File: src/rtl/io_port_bank.sv
// ==== io_port_bank : memory-mapped I/O port bank with synchronised inputs, sticky change flags and irq (rev 1.0) ====
`default_nettype none

module io_port_bank #(
  parameter int                    DATA_WIDTH  = 8,
  parameter int                    ADDR_WIDTH  = 8,
  parameter int                    NUM_PORTS   = 16,
  parameter logic [ADDR_WIDTH-1:0] OUT_BASE    = 8'hC0,
  parameter logic [ADDR_WIDTH-1:0] IN_BASE     = 8'hD0,
  parameter logic [ADDR_WIDTH-1:0] CHG_BASE    = 8'hE0,
  parameter logic [ADDR_WIDTH-1:0] IEN_BASE    = 8'hE8,
  parameter int                    SYNC_STAGES = 2
) (
  input  logic                            clk,
  input  logic                            reset,
  input  logic [ADDR_WIDTH-1:0]           address,
  input  logic [DATA_WIDTH-1:0]           data_in,
  input  logic                            write,
  output logic [DATA_WIDTH-1:0]           data_out,
  output logic                            hit,
  input  logic [NUM_PORTS*DATA_WIDTH-1:0] port_in,
  output logic [NUM_PORTS*DATA_WIDTH-1:0] port_out,
  output logic                            irq
);

  localparam int NW = (NUM_PORTS + DATA_WIDTH - 1) / DATA_WIDTH;
  localparam int FW = NW * DATA_WIDTH;
  localparam int PW = NUM_PORTS * DATA_WIDTH;
  localparam logic [ADDR_WIDTH:0] C_NP = (ADDR_WIDTH+1)'(NUM_PORTS);
  localparam logic [ADDR_WIDTH:0] C_NW = (ADDR_WIDTH+1)'(NW);

  logic [PW-1:0]         port_out_q, port_out_d;
  logic [PW-1:0]         sync_q [SYNC_STAGES];
  logic [PW-1:0]         prev_q;
  logic [NUM_PORTS-1:0]  chg_q, chg_d, ien_q, ien_d, evt;
  logic [DATA_WIDTH-1:0] data_out_q, data_out_d;
  logic                  hit_q, hit_d, irq_q;

  logic [ADDR_WIDTH-1:0] out_off, in_off, chg_off, ien_off;
  logic                  out_hit, in_hit, chg_hit, ien_hit;
  logic [PW-1:0]         sync_last;
  logic [FW-1:0]         chg_cur, ien_cur, ien_nxt, clr;

  assign out_off = address - OUT_BASE;
  assign in_off  = address - IN_BASE;
  assign chg_off = address - CHG_BASE;
  assign ien_off = address - IEN_BASE;

  // Windows are legal only if they fit in the address space, so no wrap check is needed.
  assign out_hit = (address >= OUT_BASE) && ({1'b0, out_off} < C_NP);
  assign in_hit  = (address >= IN_BASE)  && ({1'b0, in_off}  < C_NP);
  assign chg_hit = (address >= CHG_BASE) && ({1'b0, chg_off} < C_NW);
  assign ien_hit = (address >= IEN_BASE) && ({1'b0, ien_off} < C_NW);

  assign sync_last = sync_q[SYNC_STAGES-1];

  always_comb begin
    port_out_d = port_out_q;
    data_out_d = '0;
    evt        = '0;
    clr        = '0;
    chg_cur    = '0;
    ien_cur    = '0;
    chg_cur[NUM_PORTS-1:0] = chg_q;
    ien_cur[NUM_PORTS-1:0] = ien_q;
    ien_nxt    = ien_cur;
    hit_d      = out_hit | in_hit | chg_hit | ien_hit;

    for (int i = 0; i < NUM_PORTS; i++) begin
      if (out_hit && (out_off == ADDR_WIDTH'(i))) begin
        data_out_d = port_out_q[i*DATA_WIDTH +: DATA_WIDTH];
        if (write) port_out_d[i*DATA_WIDTH +: DATA_WIDTH] = data_in;
      end
      if (in_hit && (in_off == ADDR_WIDTH'(i)))
        data_out_d = sync_last[i*DATA_WIDTH +: DATA_WIDTH];
      evt[i] = (sync_last[i*DATA_WIDTH +: DATA_WIDTH] != prev_q[i*DATA_WIDTH +: DATA_WIDTH]);
    end

    for (int k = 0; k < NW; k++) begin
      if (chg_hit && (chg_off == ADDR_WIDTH'(k))) begin
        data_out_d = chg_cur[k*DATA_WIDTH +: DATA_WIDTH];
        if (write) clr[k*DATA_WIDTH +: DATA_WIDTH] = data_in;
      end
      if (ien_hit && (ien_off == ADDR_WIDTH'(k))) begin
        data_out_d = ien_cur[k*DATA_WIDTH +: DATA_WIDTH];
        if (write) ien_nxt[k*DATA_WIDTH +: DATA_WIDTH] = data_in;
      end
    end

    // A change event on the same edge as a W1C keeps the flag set.
    chg_d = (chg_q & ~clr[NUM_PORTS-1:0]) | evt;
    ien_d = ien_nxt[NUM_PORTS-1:0];
  end

  always_ff @(posedge clk or negedge reset) begin
    if (!reset) begin
      port_out_q <= '0;
      for (int s = 0; s < SYNC_STAGES; s++) sync_q[s] <= '0;
      prev_q     <= '0;
      chg_q      <= '0;
      ien_q      <= '0;
      data_out_q <= '0;
      hit_q      <= 1'b0;
      irq_q      <= 1'b0;
    end else begin
      port_out_q <= port_out_d;
      sync_q[0]  <= port_in;
      for (int s = 1; s < SYNC_STAGES; s++) sync_q[s] <= sync_q[s-1];
      prev_q     <= sync_last;
      chg_q      <= chg_d;
      ien_q      <= ien_d;
      data_out_q <= data_out_d;
      hit_q      <= hit_d;
      irq_q      <= |(chg_q & ien_q);
    end
  end

  assign port_out = port_out_q;
  assign data_out = data_out_q;
  assign hit      = hit_q;
  assign irq      = irq_q;

endmodule

`default_nettype wire

File: config.mk
export PLATFORM = asap7
export DESIGN_NAME = io_port_bank
export DESIGN_NICKNAME = d
export VERILOG_FILES = /design/src/rtl/io_port_bank.sv
export SDC_FILE = /design/constraint.sdc
export NUM_CORES = 1
export LEC_CHECK = 0
export CAP_MARGIN = 20
export CORE_MARGIN = 1
export CORE_UTILIZATION = 64
export CORNER = BC
export DETAILED_ROUTE_END_ITERATION = 12
export DONT_BUFFER_PORTS = 1
export HOLD_SLACK_MARGIN = 12.0
export MAX_ROUTING_LAYER = M5
export PLACE_DENSITY_LB_ADDON = 0.1
export REMOVE_ABC_BUFFERS = 1
export SLEW_MARGIN = 20
export SYNTH_ARGS = -nofsm -noshare
export SYNTH_HDL_FRONTEND = slang
export SYNTH_SLANG_ARGS = --single-unit
File: constraint.sdc
# times in ps, capacitances in fF
create_clock -name clk -period 680 [get_ports clk]
set_input_delay 102 -clock clk [delete_from_list [all_inputs] [get_ports clk]]
set_output_delay 102 -clock clk [all_outputs]
set_load 1 [all_outputs]
==> results of run 1 <==
==> worst max-delay path: stages <==
cell and delay [ps]:
BUFx24_ASAP7_75t_R 19, BUFx24_ASAP7_75t_R 37, BUFx24_ASAP7_75t_R 51, BUFx24_ASAP7_75t_R 33, BUFx24_ASAP7_75t_R 33, BUFx24_ASAP7_75t_R 28
==> where the power goes <==
part	internal (uW)	switching, uW
registers	1040	49.5
clock network	404	434
logic	101	133
total	1550	616
==> metal layers <==
| metal | vias up | share of wire |
|---|---|---|
| M7 | - | 0 |
| M6 | 0 | 0 |
| M5 | 0 | 0.053 |
| M4 | 433 | 0.21 |
| M3 | 2646 | 0.47 |
| M2 | 11900 | 0.27 |
| M1 | 7029 | - |
==> flip-flops by register name (all words and copies together) (netlist names) <==
register and flops:
data_out 8, ien_cur 16, chg_cur 16, hit 1, irq 1, prev_q 128
sync_q 128, port_out 128, sync_last 128
==> cells by family (layout without fill, tap and decap cells) <==
| family | Yosys count | in the layout |
|---|---|---|
| compound gates | 323 | 323 |
| xor+xnor | 128 | 128 |
| buf+inv | 512 | 590 |
| flops | 554 | 554 |
| other cells | 1 | 554 |
| simple gates | 445 | 445 |
==> metrics by stage <==
| stage | setup WS (ps) | util |
|---|---|---|
| after floorplan | 355 | - |
| after global placement | 296 | 0.689 |
| after detailed placement | 289 | 0.690 |
| after CTS | 362 | 0.731 |
| after global routing | 254 | 0.732 |
| final | 231 | 0.732 |
==> placed cells by master, fill, tap and decap left out, types with 7 or more instances in the layout <==
master                   netlist  routed
DFFASRHQNx1_ASAP7_75t_R      554     554
TIEHIx1_ASAP7_75t_R            1     554
INVx1_ASAP7_75t_R            404     404
AO21x1_ASAP7_75t_R           153     153
BUFx2_ASAP7_75t_R             94     131
XNOR2x2_ASAP7_75t_R          128     128
NAND2x1_ASAP7_75t_R           78      78
NOR2x1_ASAP7_75t_R            75      75
AND3x1_ASAP7_75t_R            63      63
OR3x1_ASAP7_75t_R             56      56
AND4x1_ASAP7_75t_R            49      49
OA21x2_ASAP7_75t_R            47      47
OR4x1_ASAP7_75t_R             29      29
AND2x2_ASAP7_75t_R            28      28
AND5x1_ASAP7_75t_R            27      27
OA33x2_ASAP7_75t_R            24      24
BUFx16f_ASAP7_75t_R            0      24
AO32x1_ASAP7_75t_R            22      22
OA22x2_ASAP7_75t_R            21      21
OR5x1_ASAP7_75t_R             19      19
OR2x2_ASAP7_75t_R             11      11
OA211x2_ASAP7_75t_R           10      10
NAND3x1_ASAP7_75t_R            8       8
AO33x2_ASAP7_75t_R             7       7
==> synth_stat cells, types with 19 or more instances <==
| cell type | number |
|---|---|
| AND2x2_ASAP7_75t_R | 28 |
| AND3x1_ASAP7_75t_R | 63 |
| AND4x1_ASAP7_75t_R | 49 |
| AND5x1_ASAP7_75t_R | 27 |
| AO21x1_ASAP7_75t_R | 153 |
| AO32x1_ASAP7_75t_R | 22 |
| BUFx2_ASAP7_75t_R | 94 |
| DFFASRHQNx1_ASAP7_75t_R | 554 |
| INVx1_ASAP7_75t_R | 404 |
| NAND2x1_ASAP7_75t_R | 78 |
| NOR2x1_ASAP7_75t_R | 75 |
| OA21x2_ASAP7_75t_R | 47 |
| OA22x2_ASAP7_75t_R | 21 |
| OA33x2_ASAP7_75t_R | 24 |
| OR3x1_ASAP7_75t_R | 56 |
| OR4x1_ASAP7_75t_R | 29 |
| OR5x1_ASAP7_75t_R | 19 |
| XNOR2x2_ASAP7_75t_R | 128 |
==> cell type report <==
cell class,instances,area [um^2],share of cell area
sequential,554,210,0.555
multi-input combinational,896,98.1,0.259
tie,554,24.2,0.0640
inverter,405,17.7,0.0468
timing repair buffer,135,12.0,0.0318
clock buffer,33,9.19,0.0243
tap,168,4.90,0.0129
clock inverter,17,2.29,0.00605
==> final timing paths <==
path,start,end,cells past startpoint
max,reset,sync_last[18]$_DFF_PN0_,6
min in group asynchronous,reset,sync_last[39]$_DFF_PN0_,1
max in group clk,address[0],port_out[114]$_DFFE_PN0P_,5
max reg2reg,sync_last[106]$_DFF_PN0_,data_out[2]$_DFF_PN0_,6
min reg2reg,sync_q[138]$_DFF_PN0_,sync_last[10]$_DFF_PN0_,1
min,port_in[83],sync_q[211]$_DFF_PN0_,1
==> timing repair <==
item	4_1_cts	5_1_grt
endpoints found under the hold margin	165	0
endpoints found under the setup margin	0	0
hold buffers	129	0
==> impl_table.tex, run 1 <==
\begin{tabular}{lr}
\hline
Metric & Value \\
\hline
\multicolumn{2}{l}{\textbf{CTS}} \\
Number of levels the H-tree was split into & 1 \\
Clock edge transition at the registers on the reported setup and hold paths & between 15 and 20 ps \\
Maximum root-to-sink buffer count & 3 \\
CTS tree & built \\
Later-pin clock latency in the skew report & 82 ps \\
CTS Root Cell & BUFx8\_ASAP7\_75t\_R \\
Number of buffers created by CTS & 27 \\
\# clock sinks & 554 \\
Post-CTS setup buffers & 0 \\
Count of instances resized after the clock tree is built & 0 \\
\multicolumn{2}{l}{\textbf{STA}} \\
Fmax & 2.23 GHz \\
Final Setup Violations & 0 \\
Minimum hold slack & $\sim$17 ps \\
Max-slew headroom & 0.0669 \\
Max Slew Vio Count & 0 \\
Share of the clock period used by the worst path & 0.660 \\
Setup repair after global routing missed its margin & no \\
Fin crit period & between 400 and 500 ps \\
Clk\_skew & 10.9 ps \\
Total Neg Setup Slack & 0 ps \\
Worst-Margin Slew & between 200 and 300 ps \\
Final hold vios & 0 \\
\multicolumn{2}{l}{\textbf{Place}} \\
Half-perimeter wire length after detailed placement & 6170 um \\
DP Cell Count & $\sim$2600 \\
Area after detailed placement & approximately 360 um\^{}2 \\
IO Port Bufs & 0 \\
Routability congestion estimate & 0.764 \\
\multicolumn{2}{l}{\textbf{Floorplan}} \\
Vert. Die Dim & 24.8 um \\
Die ar. & between 600 and 700 um\^{}2 \\
Floorplan core area & 517 um\^{}2 \\
DIE WIDTH & 24.8 um \\
Site row count & 84 \\
Initial Util & 0.646 \\
I/O pin count & 285 \\
\multicolumn{2}{l}{\textbf{Detailed routing}} \\
Routed WL per cell & $\sim$3.0 um \\
Wl on M2 & roughly 2300 um \\
DRT Wirelength & 8420 um \\
Count of unresolved DRC violations after routing & 0 \\
Number of DRC markers in iteration 0 & 952 \\
DRT antenna net count & 0 \\
Overall via count from detail\_route & between 20000 and 25000 \\
Initial DRT Pass Iterations & 4 \\
WL M3 & 3920 um \\
Average vias per placed instance & 7.95 \\
DR WL M4 & around 1800 um \\
\multicolumn{2}{l}{\textbf{Yosys}} \\
Sequential fraction of the synthesis area & 0.629 \\
Simple-Gate Fraction of Synth Area & 0.126 \\
Synth top area cells & DFFASRHQNx1\_ASAP7\_75t\_R, XNOR2x2\_ASAP7\_75t\_R, INVx1\_ASAP7\_75t\_R \\
Number of distinct standard cells referenced by the synthesized netlist & 38 \\
Area leader, netlist & DFFASRHQNx1\_ASAP7\_75t\_R \\
Number of warnings reported in the yosys synthesis log & 1 \\
Area share of the leading cell type in the synthesized netlist & 0.629 \\
Area fraction in compound gates after synthesis & 0.106 \\
Total standard cell area after synthesis & 334 um\^{}2 \\
Ys async rst share & 1.00 \\
Most frequently used flop master after synthesis & DFFASRHQNx1\_ASAP7\_75t\_R \\
Dominant combinational cell family by area after synthesis & simple AND/OR/NAND/NOR gates \\
Gate count after technology mapping & just under 2000 \\
Area share of xor/xnor cells in the synthesized design & 0.0615 \\
Post-synthesis register bit count & 554 \\
Adder and majority gate portion of the synthesized area & 0 \\
Mean cell area of the mapped netlist & 0.170 um\^{}2 \\
\multicolumn{2}{l}{\textbf{Run status}} \\
Result of the run & finished clean \\
\multicolumn{2}{l}{\textbf{Layout}} \\
Signed area change from the synthesized netlist to the final layout & 13.3\% \\
Number of antenna cells inserted & 0 \\
Share of post-route cells with drive strength above 1 & 0.183 \\
Nets@finish & between 2000 and 3000 \\
Filler instances & about 2500 \\
Post-route non-filler standard cell count & 2762 \\
Final design area excluding fillers & 378 um\^{}2 \\
\multicolumn{2}{l}{\textbf{Pwr}} \\
Max VDD drop & 0.00249 V \\
Total power of the final layout & 2160 uW \\
Cell area power density & 5710 mW/mm\^{}2 \\
Static leakage & 0.175 uW \\
\multicolumn{2}{l}{\textbf{Global route}} \\
GR Overflow Total & 0 \\
M2 usage & 0.361 \\
GRT Total Usage & 0.210 \\
M4 Usage GRT & 0.0821 \\
Wire length of the first global-routing pass & 12000 um \\
Pin count of the biggest net entering global routing & 194 \\
Number of global-route vias before repair & about 19000 \\
Peak-usage layer in the global routing report & M2 \\
GR Util M3 & 0.316 \\
\multicolumn{2}{l}{\textbf{Setup path}} \\
CP Data Arrival Time & about 550 ps \\
Reg2reg setup slack & 484 ps \\
CP startpoint kind & input pin \\
Kind of end point of the critical path & async pin \\
Worst Setup Path Type & input pin to async pin \\
Crit-path max FO & approximately 130 \\
Worst EP required & 776 ps \\
\multicolumn{2}{l}{\textbf{Job}} \\
Count of maximum capacitance violations & 0 \\
\multicolumn{2}{l}{\textbf{Hold path}} \\
Worst hold path type & input pin to flop \\
\hline
\end{tabular}
Note: power is estimated with default switching activity, not from simulation.
==> run 2: changes to the inputs <==
--- a/config.mk
+++ b/config.mk
@@ -7,7 +7,7 @@
 export LEC_CHECK = 0
 export CAP_MARGIN = 20
 export CORE_MARGIN = 1
-export CORE_UTILIZATION = 64
+export CORE_UTILIZATION = 57
 export CORNER = BC
 export DETAILED_ROUTE_END_ITERATION = 12
 export DONT_BUFFER_PORTS = 1
==> constraint.sdc (replaced) <==
# times in ps, capacitances in fF
create_clock -name clk -period 410 [get_ports clk]
set_input_delay 61.5 -clock clk [delete_from_list [all_inputs] [get_ports clk]]
set_output_delay 61.5 -clock clk [all_outputs]
set_load 1 [all_outputs]
==> run 2 against run 1 <==
Non-clock buffer count grew 477. Setup slack got worse by 210 ps. Die area increased by 11%. Routed wire length increased by 15%. Clock skew increased by 0.12 ps. First-iteration DRC count rose by 10%. Sequential cell count stayed put. Combinational power is 120% higher. Final cell count up 18%. Sequential share of layout area decreased by 4.7 points. Critical path type unchanged.
==> impl_table.tex, run 2 (synthesized netlist as in run 1, its figures left out) <==
\begin{tabular}{lr}
\hline
Metric & Value \\
\hline
\multicolumn{2}{l}{\textbf{CTS}} \\
CTS Root Cell & BUFx8\_ASAP7\_75t\_R \\
Later-pin clock latency in the skew report & 83 ps (about the same) \\
Hold buffer count at CTS & 531 (+310\%) \\
Post-CTS setup buffers & 0 (unchanged) \\
Maximum root-to-sink buffer count & 3 (unchanged) \\
Number of levels the H-tree was split into & 1 (unchanged) \\
\# clock sinks & 554 (unchanged) \\
Clock edge transition at the registers on the reported setup and hold paths & 19 ps (+3 ps) \\
Count of instances resized after the clock tree is built & 0 (unchanged) \\
Number of buffers created by CTS & 27 (unchanged) \\
CTS tree & built \\
\multicolumn{2}{l}{\textbf{STA}} \\
Max Slew Vio Count & 0 (unchanged) \\
Share of the clock period used by the worst path & 0.940 \\
Fin crit period & 385 ps \\
Worst-Margin Slew & 261 ps (-37.8 ps) \\
Final hold vios & 0 (unchanged) \\
Final setup slack of the worst path & 24.6 ps (-206 ps) \\
Fmax & between 2 and 3 GHz \\
Minimum hold slack & 11.4 ps (-6.04 ps) \\
Clk\_skew & 11.0 ps (+0.119 ps) \\
Max-slew headroom & 0.185 (+0.118) \\
Setup repair after global routing missed its margin & no \\
Final Setup Violations & 0 (unchanged) \\
Total Neg Setup Slack & 0 ps (unchanged) \\
\multicolumn{2}{l}{\textbf{Pwr}} \\
Net switching fraction of the power & 0.287 (+0.00157) \\
Cell area power density & 9070 mW/mm\^{}2 (+59\%) \\
Combinational cell fraction of total power & 0.136 (+0.028) \\
Max VDD drop & 0.00396 V (+59\%) \\
Total power of the final layout & 3750 uW (+74\%) \\
Static leakage & 0.197 uW (+12\%) \\
Share of total power in sequential cells & 0.482 (-0.022) \\
Internal Dissipation & 2680 uW (+73\%) \\
Clock share of power & 0.383 (-0.005) \\
Switching pwr & 1080 uW (+75\%) \\
\multicolumn{2}{l}{\textbf{Detailed routing}} \\
Overall via count from detail\_route & 24500 (+12\%) \\
DR WL M4 & 1750 um (-0.62\%) \\
Initial DRT Pass Iterations & 4 (unchanged) \\
WL M3 & 4670 um (+19\%) \\
Count of unresolved DRC violations after routing & 0 (unchanged) \\
Number of DRC markers in iteration 0 & 1050 (+10\%) \\
DRT Wirelength & 9660 um (+15\%) \\
Average vias per placed instance & 7.54 (-5.2\%) \\
Wl on M2 & 2790 um (+22\%) \\
Routed WL per cell & 2.97 um (-2.5\%) \\
DRT antenna net count & 0 (unchanged) \\
\multicolumn{2}{l}{\textbf{Floorplan}} \\
Initial Util & 0.576 (-0.0704) \\
Vert. Die Dim & 26.2 um (+5.5\%) \\
DIE WIDTH & 26.2 um (+5.5\%) \\
Die ar. & 687 um\^{}2 (+11\%) \\
Site row count & 89 (+6.0\%) \\
Floorplan core area & 580 um\^{}2 (+12\%) \\
I/O pin count & 285 (unchanged) \\
\multicolumn{2}{l}{\textbf{Layout}} \\
Signed area change from the synthesized netlist to the final layout & 23.9\% \\
Number of antenna cells inserted & 0 (unchanged) \\
Utilization of the core after routing & 0.713 (-0.0190) \\
Most common library cell in the layout ignoring fill and taps & BUFx2\_ASAP7\_75t\_R \\
Share of post-route cells with drive strength above 1 & 0.310 (+0.127) \\
Most frequent cells in the layout & BUFx2\_ASAP7\_75t\_R, DFFASRHQNx1\_ASAP7\_75t\_R, TIEHIx1\_ASAP7\_75t\_R \\
Nets@finish & 3197 (+18\%) \\
\multicolumn{2}{l}{\textbf{Setup path}} \\
Kind of end point of the critical path & async pin \\
Reg2reg setup slack & 219 ps (-265 ps) \\
Cell seen most often among critical-path stages & BUFx24\_ASAP7\_75t\_R \\
List of cells traversed by the critical path & BUFx2, BUFx2, BUFx2, BUFx24, BUFx24, BUFx24, BUFx24, BUFx24 \\
Crit-path max FO & 140 (+10\%) \\
Worst Setup Path Type & input pin to async pin \\
Worst EP required & 504 ps (-272 ps) \\
CP Data Arrival Time & 480 ps (-66 ps) \\
Cell at the slowest stage of the critical path & BUFx2\_ASAP7\_75t\_R \\
Largest stage delay on the critical path & 46 ps (-4 ps) \\
CP startpoint kind & input pin \\
\multicolumn{2}{l}{\textbf{Global route}} \\
GR Overflow Total & 0 (unchanged) \\
Wire length of the first global-routing pass & 13300 um (+11\%) \\
GRT Total Usage & 0.212 (+0.00139) \\
Pin count of the biggest net entering global routing & 223 (+15\%) \\
Number of global-route vias before repair & 21400 (+13\%) \\
\multicolumn{2}{l}{\textbf{Job}} \\
Count of maximum capacitance violations & 0 (unchanged) \\
\multicolumn{2}{l}{\textbf{Hold path}} \\
Worst hold path type & input pin to flop \\
\multicolumn{2}{l}{\textbf{Place}} \\
Placement-stage worst setup slack & 93.9 ps (-196 ps) \\
IO Port Bufs & 0 (unchanged) \\
Routability congestion estimate & 0.740 (-3.2\%) \\
Half-perimeter wire length after detailed placement & 6350 um (+2.9\%) \\
\multicolumn{2}{l}{\textbf{Run status}} \\
Result of the run & finished clean \\
\hline
\end{tabular}
run 2: power groups by stage:
| stage | combinational (uW) | clock [uW] | sequential (uW) |
|---|---|---|---|
| finish | 510 | 1440 | 1810 |
| global route | 530 | 1480 | 1810 |
| CTS | 474 | 1430 | 1810 |
| detailed placement | 347 | 0 | 1840 |
| global placement | 341 | 0 | 1850 |
| floorplan | 266 | 0 | 1820 |
run 2: area by class of cell:
type                    count  area (um^2)
tie cells                 554         24.2
clock buffers              37         9.90
well taps                 178         5.19
clock inverters            13         1.69
multi-input cells         896         98.1
flip-flops and latches    554          210
fillers                  2592          166
inverters                 405         17.7
repair buffers            612         46.9
run 2: final timing paths:
check / start / to / cells past startpoint
worst min register to register: sync_q[131]$_DFF_PN0_ / sync_last[3]$_DFF_PN0_ / 1
min in group asynchronous: reset / sync_q[157]$_DFF_PN0_ / 3
worst max register to register: sync_last[106]$_DFF_PN0_ / data_out[2]$_DFF_PN0_ / 6
max in group clk: address[0] / port_out[112]$_DFFE_PN0P_ / 5
worst min-delay path: port_in[22] / sync_q[150]$_DFF_PN0_ / 4
worst max-delay path: reset / sync_q[163]$_DFF_PN0_ / 8
run 2: stage by stage:
stage | cells | area (um^2)
6_report | 3249 | 414
5_1_grt | 3249 | 414
4_1_cts | 3175 | 407
3_5_place_dp | 2594 | 357
3_3_place_gp | 2593 | 356
2_1_floorplan | 2409 | 350
run 2: layer usage:
layer	share of wire	up-vias	GRT usage
M1	-	7983	-
M2	0.29	13500	0.369
M3	0.48	2618	0.328
M4	0.18	394	0.0682
M5	0.045	0	0.0389
M6	0	0	-
M7	0	-	-
run 2: critical path: cells and delay by family:
kind	cells	cell delay [ps]
buffers and inverters	8	247
